--- src/rtl/note_sequencer_pkg.sv ---
// Shared definitions for the note sequencer.
// - state_t   : sequencer FSM state encoding (idle, fetch, play)
// - dur_lsb   : bit offset of the duration field in a packed {freq, dur} pattern entry;
//               the frequency field sits directly above it
package note_sequencer_pkg;

    typedef enum logic [1:0] {
        StIdle  = 2'd0,
        StFetch = 2'd1,
        StPlay  = 2'd2
    } state_t;

    localparam int unsigned dur_lsb = 0;

endpackage

--- src/rtl/note_sequencer_tick_prescaler.sv ---
// Tempo prescaler: counts 0..tick_div-1 while enabled and pulses tick on the
// cycle the count wraps.
// Ports:
//   clk    in  system clock
//   reset  in  asynchronous active-high reset
//   clear  in  synchronous clear of the count (wins over enable)
//   enable in  count enable
//   tick   out high on the last cycle of each tick_div-cycle period
module note_sequencer_tick_prescaler #(
    parameter int unsigned tick_div = 1000
) (
    input  logic clk,
    input  logic reset,
    input  logic clear,
    input  logic enable,
    output logic tick
);

    localparam int unsigned cnt_width = (tick_div > 1) ? $clog2(tick_div) : 1;
    localparam logic [cnt_width-1:0] max_count = cnt_width'(tick_div - 1);

    logic [cnt_width-1:0] count;

    always_ff @(posedge clk or posedge reset) begin
        if (reset) begin
            count <= '0;
        end else if (clear) begin
            count <= '0;
        end else if (enable) begin
            if (count == max_count) begin
                count <= '0;
            end else begin
                count <= count + cnt_width'(1);
            end
        end
    end

    assign tick = enable && (count == max_count);

endmodule

--- src/rtl/note_sequencer.sv ---
// Note sequencer: plays a programmed list of {frequency, duration} entries by
// driving the square-wave generator's frequency word and a mute gate.
// Ports:
//   clk, reset             system clock, asynchronous active-high reset
//   wr_valid/wr_ready      pattern write handshake (accepted only while idle)
//   wr_addr/wr_freq/wr_dur entry index, frequency word (0 = rest), duration in ticks (0 = skip)
//   length, loop           entries to play and loop flag, latched on start
//   start, stop            begin playback from entry 0 / abort playback
//   frequency_control      frequency word to the square-wave generator
//   gate                   high while a non-rest note sounds
//   busy                   high whenever not idle
//   note_strobe            one-cycle pulse on the first play cycle of each note
//   done                   one-cycle pulse when a non-looping sequence ends
module note_sequencer
    import note_sequencer_pkg::*;
#(
    parameter int unsigned counter_width  = 8,
    parameter int unsigned duration_width = 8,
    parameter int unsigned depth          = 16,
    parameter int unsigned tick_div       = 1000
) (
    input  logic                       clk,
    input  logic                       reset,
    input  logic                       wr_valid,
    output logic                       wr_ready,
    input  logic [$clog2(depth)-1:0]   wr_addr,
    input  logic [counter_width-1:0]   wr_freq,
    input  logic [duration_width-1:0]  wr_dur,
    input  logic [$clog2(depth):0]     length,
    input  logic                       loop,
    input  logic                       start,
    input  logic                       stop,
    output logic [counter_width-1:0]   frequency_control,
    output logic                       gate,
    output logic                       busy,
    output logic                       note_strobe,
    output logic                       done
);

    localparam int unsigned idx_width   = $clog2(depth);
    localparam int unsigned entry_width = counter_width + duration_width;
    localparam int unsigned freq_lsb    = dur_lsb + duration_width;

    state_t                    state;
    logic [idx_width-1:0]      index;
    logic [idx_width:0]        length_q;
    logic                      loop_q;
    logic [duration_width-1:0] dur_cnt;

    logic [entry_width-1:0]    mem [depth];
    logic [entry_width-1:0]    rd_entry;
    logic [counter_width-1:0]  rd_freq;
    logic [duration_width-1:0] rd_dur;

    logic                      tick;
    logic [idx_width:0]        idx_inc;
    logic                      is_last;
    logic                      adv_end;
    logic [idx_width-1:0]      adv_index;

    assign wr_ready = (state == StIdle);
    assign busy     = (state != StIdle);

    // Pattern memory has no reset so a loaded pattern survives a reset.
    always_ff @(posedge clk) begin
        if (wr_valid && wr_ready) begin
            mem[wr_addr] <= {wr_freq, wr_dur};
        end
    end

    assign rd_entry = mem[index];
    assign rd_freq  = rd_entry[freq_lsb +: counter_width];
    assign rd_dur   = rd_entry[dur_lsb +: duration_width];

    // The index wraps at the latched length, not at the memory depth.
    always_comb begin
        idx_inc   = {1'b0, index} + (idx_width + 1)'(1);
        is_last   = !(idx_inc < length_q);
        adv_end   = is_last && !loop_q;
        adv_index = is_last ? '0 : idx_inc[idx_width-1:0];
    end

    note_sequencer_tick_prescaler #(
        .tick_div (tick_div)
    ) u_prescaler (
        .clk    (clk),
        .reset  (reset),
        .clear  (state != StPlay),
        .enable (state == StPlay),
        .tick   (tick)
    );

    always_ff @(posedge clk or posedge reset) begin
        if (reset) begin
            state             <= StIdle;
            index             <= '0;
            length_q          <= '0;
            loop_q            <= 1'b0;
            dur_cnt           <= '0;
            frequency_control <= '0;
            gate              <= 1'b0;
            note_strobe       <= 1'b0;
            done              <= 1'b0;
        end else begin
            note_strobe <= 1'b0;
            done        <= 1'b0;
            if (stop) begin
                state             <= StIdle;
                frequency_control <= '0;
                gate              <= 1'b0;
            end else begin
                unique case (state)
                    StIdle: begin
                        if (start) begin
                            length_q <= length;
                            loop_q   <= loop;
                            index    <= '0;
                            if (length == '0) begin
                                done <= 1'b1;
                            end else begin
                                state <= StFetch;
                            end
                        end
                    end
                    StFetch: begin
                        if (rd_dur == '0) begin
                            // Skipped entry: outputs keep the previous note.
                            if (adv_end) begin
                                state             <= StIdle;
                                done              <= 1'b1;
                                frequency_control <= '0;
                                gate              <= 1'b0;
                            end else begin
                                index <= adv_index;
                            end
                        end else begin
                            frequency_control <= rd_freq;
                            gate              <= (rd_freq != '0);
                            dur_cnt           <= rd_dur;
                            note_strobe       <= 1'b1;
                            state             <= StPlay;
                        end
                    end
                    StPlay: begin
                        if (tick) begin
                            if (dur_cnt == duration_width'(1)) begin
                                if (adv_end) begin
                                    state             <= StIdle;
                                    done              <= 1'b1;
                                    frequency_control <= '0;
                                    gate              <= 1'b0;
                                end else begin
                                    index <= adv_index;
                                    state <= StFetch;
                                end
                            end else begin
                                dur_cnt <= dur_cnt - duration_width'(1);
                            end
                        end
                    end
                    default: begin
                        state <= StIdle;
                    end
                endcase
            end
        end
    end

endmodule

--- config.mk ---
export PLATFORM = ihp-sg13g2
export DESIGN_NAME = note_sequencer
export DESIGN_NICKNAME = d
export VERILOG_FILES = /design/src/rtl/note_sequencer_pkg.sv /design/src/rtl/note_sequencer_tick_prescaler.sv /design/src/rtl/note_sequencer.sv
export SDC_FILE = /design/constraint.sdc
export NUM_CORES = 1
export LEC_CHECK = 0
export BUFFER_PORTS_ARGS = -buffer_cell sg13g2_buf_2
export CAP_MARGIN = 20
export CORE_MARGIN = 20
export CORE_UTILIZATION = 55
export DETAILED_ROUTE_END_ITERATION = 7
export GPL_TIMING_DRIVEN = 0
export PLACE_DENSITY = 0.81
export SLEW_MARGIN = 20
export SYNTH_ARGS = -nofsm -noshare
export SYNTH_HDL_FRONTEND = slang
export SYNTH_SLANG_ARGS = --single-unit
--- constraint.sdc ---
create_clock -name clk -period 1.85 [get_ports clk]
set_clock_uncertainty 0.1 [all_clocks]
set_input_delay 0.2775 -clock clk [delete_from_list [all_inputs] [get_ports clk]]
set_output_delay 0.2775 -clock clk [all_outputs]
set_load 0.02 [all_outputs]
==> impl_results.md, run 1 <==
- Crit path max fanout: 8
- IO Count: 44
- GR Util Metal4: 0.1255%
- Vias: 9614
- Min-Delay Path Class: primary input to register
- Synthesized cell area: 0.02592 mm²
- Crit Reg-Reg Endpoint: frequency_control[1]
- Reg-to-reg slack, setup: -0.20 ns
- Switch share: 20.70%
- DRT iter0 DRCs: 486
- Crit end category: register
- Final Max Slew Viols: 0
- Max cap viols: 0
- Routing usage on Metal3: 16.89%
- Overall routing resource usage: 10.31%
- Final #Nets: 1564
- Simple-gate share of the synthesized area: 7.364%
- Cell count of the worst reg-to-reg path: 15
- Slew Limit Headroom: 87.37%
- Tap Cells: 0
- Most common cell after layout, fill and taps aside: dfrbpq_1
- Crit path DAT: 2.14 ns
- Clock buffer depth: 3
- Post-route DRC: 0
- Main synth FF type: dfrbpq_1
- Area leader, netlist: dfrbpq_1
- Actual slew at the worst max-slew pin: 0.3166 ns
- Synthesized flop and latch total: 297
- Status: finished with violations
- CTS tree: built
- Synthesis Warnings: 1
- Core area: 0.04582 mm²
- Tcrit/Tclk final: 111.0%
- Final number of setup-violating endpoints: 23
- RSZ-0062 raised after global routing: true
- Setup ws final: -0.2039 ns
- Metal2 Track Usage GR: 25.05%
- Clock latency at the later pin of the worst-skew pair: 0.31 ns
- Hpwl dp: 37320 µm
- Max-fanout violation count: 0
- I/O Buffers: 26
- Sequential share of power: 52.9%
- Dominant cells by area after synthesis: dfrbpq_1, mux2_1, mux4_1
- Synth unique cells: 37
- Vias in the first global route: 10000
- Peak supply drop: 10.44 mV
- Max Fclk: 486.9 MHz
- Worst Hold Launch: length[3]
- Grt ovf: 0
- Routed vias/inst: 6.263
- Kind of critical path: register to register
- Initial core utilization: 56.56%
- PwrDens: 723.5 mW/mm²
- Worst path cell trace: buf_16 > buf_16 > buf_16 > buf_1 > buf_1 > mux2_1 > o21ai_1 > nor2_1 > a22oi_1 > and2_2 > and4_2 > nor3_1 > buf_8 > nor2b_1 > a21o_1
- Die Y: 257.1 µm
- Clock buffer count from CTS: 47
- Largest family of logic cells by synthesized area: multiplexers
- First-pass GRT wire length: 76950 µm
- Clock group share of total power: 23.6%
- Worst flop-to-flop path startpoint: index[0]
- Final core occ: 69.58%
- Fraction of layout cells with a size suffix above 1: 14.72%
- CP max stage cell: nor3_1
- CP most frequent cell: buf_16
- Largest net degree at the start of global routing: 9
- Rows: 56
- Mux contribution to synthesized area: 26.82%
- Post-synth top area share: 56.13%
- Switch Pwr: 4.776 mW
- Crit path largest cell delay: 0.26 ns
- Reg clk slew, reported paths: 0.02 ns
- Hold Crit Depth: 2
- Pre-CTS setup slack: -1.161 ns
- CP required: 1.94 ns
- Tmin final: 2.054 ns
- Cells after synthesis: 1085
- Register area share after synthesis: 56.13%
- Routed WL: 51720 µm
- Antenna viol nets, final: 0
- Number of diodes: 0
- Critical path launch point type: register
- Area Overhead vs Synth: 23.00%
- Gp weighted congestion: 0.4662
- Drt pass-1 iters: 4
- Commonest non-fill, non-tap cells in the layout: dfrbpq_1, mux2_1, tiehi, buf_1, buf_2
- XOR/XNOR share of the synthesized area: 0.5040%
- H-tree levels: 3
- Comb power frac: 23.5%
- DIE WIDTH: 257.1 µm
- P_leak: 1146 nW
- Clk root buf: buf_8
- Final hold vios: 0
- GR peak layer: Metal2
- Die area: 0.06610 mm²
- Antenna violations before repair: 0
- Hold Path End: length_q[3]
- Complex-gate fraction of the synthesized area: 4.233%
- Sink Count: 297
- Failing checks: setup timing
- Drt wl/cell: 33.69 µm
- Avg Cell Area, Syn: 23.89 µm²
- Int Pwr: 18.29 mW
==> layer usage <==
metal,up-vias,wire [µm]
Metal5,-,32
Metal4,2,1425
Metal3,241,23340
Metal2,4550,26920
Metal1,4821,-
==> kinds of logic (layout without fill, tap and decap cells) <==
group,Yosys count,in the layout
AO/OA/AOI/OAI,108,108
flip-flops,297,297
buffers and inverters,127,322
other,1,256
AND/OR/NAND/NOR,217,217
multiplexers,326,326
XOR/XNOR,9,9
==> flip-flops by register name (all words and copies together) (netlist names) <==
name	flops
mem	256
gate	1
length_q	5
state	2
u_prescaler.count	10
loop_q	1
note_strobe	1
frequency_control	8
index	4
dur_cnt	8
done	1
==> cell usage after synthesis, types with 7 or more instances <==
master    instances
nand4_1           8
buf_1            61
nand3_1          28
a22oi_1          14
o21ai_1          55
nor2_1           43
nand2b_1         42
nor2b_1          17
nor3_1           10
a21oi_1          18
or2_1             7
a221oi_1          8
and2_1           13
dfrbpq_1        297
mux4_1           52
inv_1            19
mux2_1          274
a21o_1           12
buf_2            30
nand2_1          34
==> power by group through the flow <==
stage	clock, mW	sequential, mW	combinational (mW)
2_1_floorplan	0	12.0	3.58
3_3_place_gp	0	12.2	4.35
3_5_place_dp	0	12.2	4.59
4_1_cts	5.46	12.2	5.29
5_1_grt	5.68	12.3	5.75
6_report	5.45	12.2	5.41
==> per-stage QoR <==
| stage | TNS [ns] | hold WS, ns | cell area (µm²) | power (mW) | cells |
|---|---|---|---|---|---|
| 2_1_floorplan | 0 | 0.1625 | 27770 | 15.55 | 1340 |
| 3_3_place_gp | -45.18 | 0.1807 | 28010 | 16.52 | 1366 |
| 3_5_place_dp | -90.98 | 0.1827 | 28520 | 16.83 | 1437 |
| 4_1_cts | -3.712 | 0.04595 | 31680 | 22.94 | 1532 |
| 5_1_grt | -6.353 | 0.03359 | 31880 | 23.78 | 1535 |
| 6_report | -4.019 | 0.07211 | 31880 | 23.07 | 1535 |
==> area by class of cell <==
type                    count  area, µm²
inverters                  19      107.1
plain buffers             104       1286
clock buffers              50       2072
fillers                  1853      13940
tie cells                 256       1858
flip-flops and latches    297      14560
clock inverters             1      5.443
repair buffers            148       1820
multi-input cells         660      10180
==> worst max-delay path by stage <==
stage	cells past startpoint	end	startpoint
6_report	15	frequency_control[1]	index[0]
5_1_grt	16	dur_cnt[4]	index[0]
4_1_cts	12	dur_cnt[1]	index[0]
3_5_place_dp	15	dur_cnt[4]	index[0]
3_3_place_gp	10	gate	index[1]
2_1_floorplan	11	dur_cnt[0]	index[0]
==> critical path: cells and delay by family (launching register included) <==
family,cells,cell delay (ns)
AND/OR/NAND/NOR,5,0.70
buffers and inverters,6,0.56
AO/OA/AOI/OAI,3,0.21
flip-flops,1,0.19
multiplexers,1,0.15
==> timing repair <==
item | CTS | global route
setup buffers | 51 | 5
pin swaps | 31 | 16
hold buffers | 0 | 0
gates cloned | 0 | 0
setup endpoints to repair | 218 | 132
gates resized for setup | 141 | 35
(Power assumes the default switching activity.)
==> run 2: changes to the inputs <==
--- a/config.mk
+++ b/config.mk
@@ -10,7 +10,6 @@
 export CORE_MARGIN = 20
 export CORE_UTILIZATION = 55
 export DETAILED_ROUTE_END_ITERATION = 7
-export GPL_TIMING_DRIVEN = 0
 export PLACE_DENSITY = 0.81
 export SLEW_MARGIN = 20
 export SYNTH_ARGS = -nofsm -noshare
==> run 2 against run 1 <==
Against the previous run:
- the flow still finishes with violations (setup timing)
- critical path type unchanged
- sequential power is essentially flat
- sequential share of layout area grew 0.69 points
- power shrank 2.0%
==> impl_results.md, run 2 (synthesized netlist as in run 1, its figures left out) <==
- Clk root buf: buf_8
- Status: finished with violations
- Max Fclk: 485.6 MHz
- Final number of setup-violating endpoints: 22
- Final Max Slew Viols: 0
- Drt pass-1 iters: 5
- Area Overhead vs Synth: 21.14%
- Initial core utilization: 56.56%
- Peak supply drop: 10.35 mV
- Vias in the first global route: 9971
- Switch Pwr: 4.554 mW
- Largest net degree at the start of global routing: 9
- Comb power frac: 21.9%
- Crit path max fanout: 5
- Routed vias/inst: 6.116
- Failing checks: setup timing
- Kind of critical path: register to register
- Largest registers: mem x256, u_prescaler.count x10
- I/O Buffers: 43
- Sink Count: 297
- Final Power: 22.61 mW
- Die Y: 257.1 µm
- PwrDens: 720.1 mW/mm²
- Tmin final: 2.059 ns
- First-pass GRT wire length: 72590 µm
- Tap Cells: 0
- Min-Delay Path Class: primary input to register
- Routed WL: 47920 µm
- Actual slew at the worst max-slew pin: 0.3508 ns
- DIE WIDTH: 257.1 µm
- Grt ovf: 0
- RSZ-0062 raised after global routing: true
- Hold-fix buffers, CTS: 0
- Clock buffer count from CTS: 47
- Crit end category: register
- Gp weighted congestion: 0.4658
- Fraction of layout cells with a size suffix above 1: 12.69%
- Antenna viol nets, final: 0
- Setup ws final: -0.2094 ns
- Final core occ: 68.52%
- Final hold vios: 0
- Antenna violations before repair: 0
- Core area: 0.04582 mm²
- Max cap viols: 0
- Crit path DAT: 2.14 ns
- Max-fanout violation count: 0
- Post-route DRC: 0
- Commonest non-fill, non-tap cells in the layout: dfrbpq_1, mux2_1, tiehi, buf_1, buf_2
- CP required: 1.93 ns
- Int Pwr: 18.06 mW
- Drt wl/cell: 31.18 µm
- IO Count: 44
- Clock latency at the later pin of the worst-skew pair: 0.32 ns
- Rows: 56
- Post-Layout Cell Count: 1537
- Hpwl dp: 35120 µm
- Critical path launch point type: register
- CTS tree: built
- Max FFs per register: 256
- DP Cell Count: 1471
- Most common cell after layout, fill and taps aside: dfrbpq_1
- Setup tns final: -3.552 ns
- Final #Nets: 1566
- Vias: 9401
- Switch share: 20.14%
- Tcrit/Tclk final: 111.3%
- H-tree levels: 3
- Clock buffer depth: 3
- Biggest register: mem
- Reg clk slew, reported paths: 0.03 ns
- Worst hold slack: 0.06254 ns
- DRT iter0 DRCs: 582
- Die area: 0.06610 mm²
- Number of diodes: 0
- Sequential share of power: 54.1%
- Slew Limit Headroom: 86.01%
- Clock group share of total power: 24.0%
- P_leak: 1148 nW
- Overall routing resource usage: 9.543%
-- run 2: changes by cell type in the layout (fill, tap and decap cells not counted), sizes merged --
cell / change
buf: +2
-- run 2: through the flow --
step	worst slack, ns	area, µm²
6_report	-0.2094	31400
3_5_place_dp	-0.2363	28890
4_1_cts	-0.1848	31090
5_1_grt	-0.3100	31400
2_1_floorplan	0.009943	27770
3_3_place_gp	-0.2036	28890
-- run 2: layer usage --
metal	share of wire [%]	GRT usage, %	routed length (µm)
Metal5	0.013	0	6
Metal4	4.0	0.2114	1928
Metal3	44	14.98	20900
Metal2	52	23.94	25080
-- run 2: final cells by class --
cell class                 instances  area [µm²]
clock inverter                     1       5.443
clock buffer                      50        2072
timing repair buffer             254        2660
inverter                          19       103.4
tie                              256        1858
sequential                       297       14550
fill                            1942       14420
multi-input combinational        660       10150
-- run 2: timing repair --
action,in CTS,in global routing
gates cloned,0,0
pin swaps,27,22
hold endpoints to repair,0,0
endpoints found under the setup margin,23,127
resized for setup,12,30
setup buffers,7,11
-- run 2: path summary, 6_finish.rpt --
path                       startpoint              endpoint  slack (ns)  depth (start not counted)
min                         length[1]           length_q[1]        0.06                          2
max reg2reg                  index[0]            dur_cnt[5]       -0.21                         13
max                          index[0]            dur_cnt[5]       -0.21                         13
min in group asynchronous       reset           length_q[1]        0.22                          2
max in group asynchronous       reset  frequency_control[7]        1.02                          4
min reg2reg                dur_cnt[4]            dur_cnt[4]        0.20                          2
-- run 2: critical path: stages, from the launching register on --
cell      delay [ns]
dfrbpq_2        0.21
buf_8           0.11
buf_16          0.08
mux4_1          0.22
mux4_1          0.27
nor4_2          0.15
buf_1           0.11
nand4_1         0.11
buf_2           0.13
a22oi_1         0.08
buf_2           0.14
buf_8           0.09
nor2_2          0.04
a22oi_1         0.08
-- run 2: power groups by stage --
stage / logic [mW] / registers [mW] / clock network (mW)
floorplan: 3.58 / 12.0 / 0
global route: 5.27 / 12.4 / 5.66
finish: 4.94 / 12.2 / 5.44
CTS: 4.67 / 12.2 / 5.44
detailed placement: 4.55 / 12.3 / 0
global placement: 4.45 / 12.2 / 0
==> run 3: changes to the inputs <==
--- a/config.mk
+++ b/config.mk
@@ -8,9 +8,10 @@
 export BUFFER_PORTS_ARGS = -buffer_cell sg13g2_buf_2
 export CAP_MARGIN = 20
 export CORE_MARGIN = 20
-export CORE_UTILIZATION = 55
+export CORE_UTILIZATION = 50
 export DETAILED_ROUTE_END_ITERATION = 7
-export PLACE_DENSITY = 0.81
+export PLACE_DENSITY = 0.75
+export REMOVE_ABC_BUFFERS = 1
 export SLEW_MARGIN = 20
 export SYNTH_ARGS = -nofsm -noshare
 export SYNTH_HDL_FRONTEND = slang
==> run 3 against run 2 <==
Against the previous run:
- the flow still finishes with violations (setup timing)
- maximum frequency decreased by 1.7%
- combinational power shrank 1%
- utilization fell by 6.5 points
- critical path depth down 1
- critical endpoint is now dur_cnt[3]
- highest routed layer is now Metal4
==> impl_results.md, run 3 (synthesized netlist as in run 1, its figures left out) <==
- Status: finished with violations
- Failing checks: setup timing
- Setup ws final: -0.2450 ns
- Number of diodes: 0
- H-tree levels: 3
- Pre-CTS setup slack: -0.2391 ns
- Drt wl/cell: 30.24 µm
- Crit end category: register
- Die area: 0.07166 mm²
- Final Power: 22.53 mW
- Max Fclk: 477.3 MHz
- Vias: 9228
- Actual slew at the worst max-slew pin: 0.3558 ns
- Placed Instance Area: 0.02903 mm²
- Max-fanout violation count: 0
- Worst hold slack: 0.06527 ns
- Largest registers: mem x256, u_prescaler.count x10
- Antenna violations before repair: 0
- Int Pwr: 18.06 mW
- Worst path cell trace: buf_8 > buf_16 > buf_16 > mux4_1 > mux4_1 > nor4_2 > nand4_1 > a22oi_1 > buf_2 > buf_2 > nor2_2 > a22oi_1
- DIE WIDTH: 267.7 µm
- Routed WL: 46810 µm
- RSZ-0062 raised after global routing: true
- DP Cell Count: 1482
- Hpwl dp: 34930 µm
- Crit path largest cell delay: 0.24 ns
- Critical path launch point type: register
- Comb power frac: 21.7%
- Clock buffer depth: 3
- Post-route DRC: 0
- PwrDens: 715.4 mW/mm²
- Final core occ: 62.07%
- Crit path DAT: 2.17 ns
- Max FFs per register: 256
- Reg clk slew, reported paths: 0.03 ns
- Drt pass-1 iters: 4
- Area Overhead vs Synth: 21.50%
- Final instance area: 0.03149 mm²
- Sequential share of power: 54.2%
- Fraction of layout cells with a size suffix above 1: 12.98%
- Peak supply drop: 9.074 mV
- Clock latency at the later pin of the worst-skew pair: 0.31 ns
- IO Count: 44
- DRT iter0 DRCs: 433
- Largest net degree at the start of global routing: 9
- I/O Buffers: 43
- CTS tree: built
- Post-Layout Cell Count: 1548
- Kind of critical path: register to register
- Rows: 59
- Gp weighted congestion: 0.4803
- Final number of setup-violating endpoints: 24
- P_leak: 1451 nW
- Antenna viol nets, final: 0
- Min-Delay Path Class: primary input to register
- Clock buffer count from CTS: 47
- Clk root buf: buf_8
- Slew Limit Headroom: 85.81%
- Die Y: 267.7 µm
- Tap Cells: 0
- Final #Nets: 1577
- Sink Count: 297
- Setup tns final: -3.862 ns
- CP max stage cell: mux4_1
- Most common cell after layout, fill and taps aside: dfrbpq_1
- Grt ovf: 0
- Final Max Slew Viols: 0
- Initial core utilization: 51.08%
- Biggest register: mem
- First-pass GRT wire length: 71460 µm
- Vias in the first global route: 9911
- Crit path max fanout: 6
- Switch share: 19.86%
- Switch Pwr: 4.474 mW
- Overall routing resource usage: 8.500%
- Final hold vios: 0
- Tcrit/Tclk final: 113.2%
- Commonest non-fill, non-tap cells in the layout: dfrbpq_1, mux2_1, tiehi, buf_1, buf_2
- CP required: 1.92 ns
- Core area: 0.05074 mm²
- Tmin final: 2.095 ns
- Clock group share of total power: 24.2%
- Routed vias/inst: 5.961
- Max cap viols: 0
[run 3: cell count changes in the layout (fill, tap and decap cells not counted), sizes merged]
cell  change
buf      +11
[run 3: layout make-up]
cell class	instances	area, µm²
Clock buffer	50	2072
Clock inverter	1	5.443
Fill cell	2349	19250
Inverter	19	103.4
Multi-Input combinational cell	660	10160
Sequential cell	297	14550
Tie cell	256	1858
Timing Repair Buffer	265	2745
[run 3: what timing repair did]
| item | CTS | global route |
|---|---|---|
| cloned | 0 | 0 |
| hold buffers | 0 | 0 |
| gates resized for setup | 18 | 23 |
| endpoints found under the setup margin | 39 | 149 |
| pin swaps | 19 | 27 |
| setup buffers | 10 | 7 |
[run 3: worst paths after layout]
| check | slack, ns | cells past startpoint | endpoint | from |
|---|---|---|---|---|
| worst max-delay path | -0.24 | 12 | dur_cnt[3] | index[0] |
| worst min-delay path | 0.07 | 2 | loop_q | loop |
| worst max register to register | -0.24 | 12 | dur_cnt[3] | index[0] |
| worst min register to register | 0.19 | 1 | u_prescaler.count[0] | u_prescaler.count[0] |
| max in group asynchronous | 1.01 | 4 | frequency_control[1] | reset |
| min in group asynchronous | 0.22 | 2 | done | reset |
[run 3: power by group through the flow]
stage / combinational (mW) / sequential [mW] / clock [mW]
after floorplan: 3.50 / 12.4 / 0
after global placement: 4.52 / 12.2 / 0
after CTS: 4.72 / 12.2 / 5.47
after global routing: 5.25 / 12.4 / 5.69
after detailed placement: 4.60 / 12.3 / 0
final: 4.88 / 12.2 / 5.45
[run 3: worst max-delay path: cells and delay by family (launching register included)]
kind            cells  cell delay [ns]
compound gates      2             0.26
buf+inv             5             0.46
flops               1             0.22
simple gates        3             0.48
mux                 2             0.45
[run 3: routing by layer]
layer / track usage [%] / up-vias / wire (µm)
Metal1: - / 4829 / -
Metal2: 20.57 / 4255 / 24440
Metal3: 14.09 / 144 / 21420
Metal4: 0 / 0 / 956
Metal5: 0 / - / 0
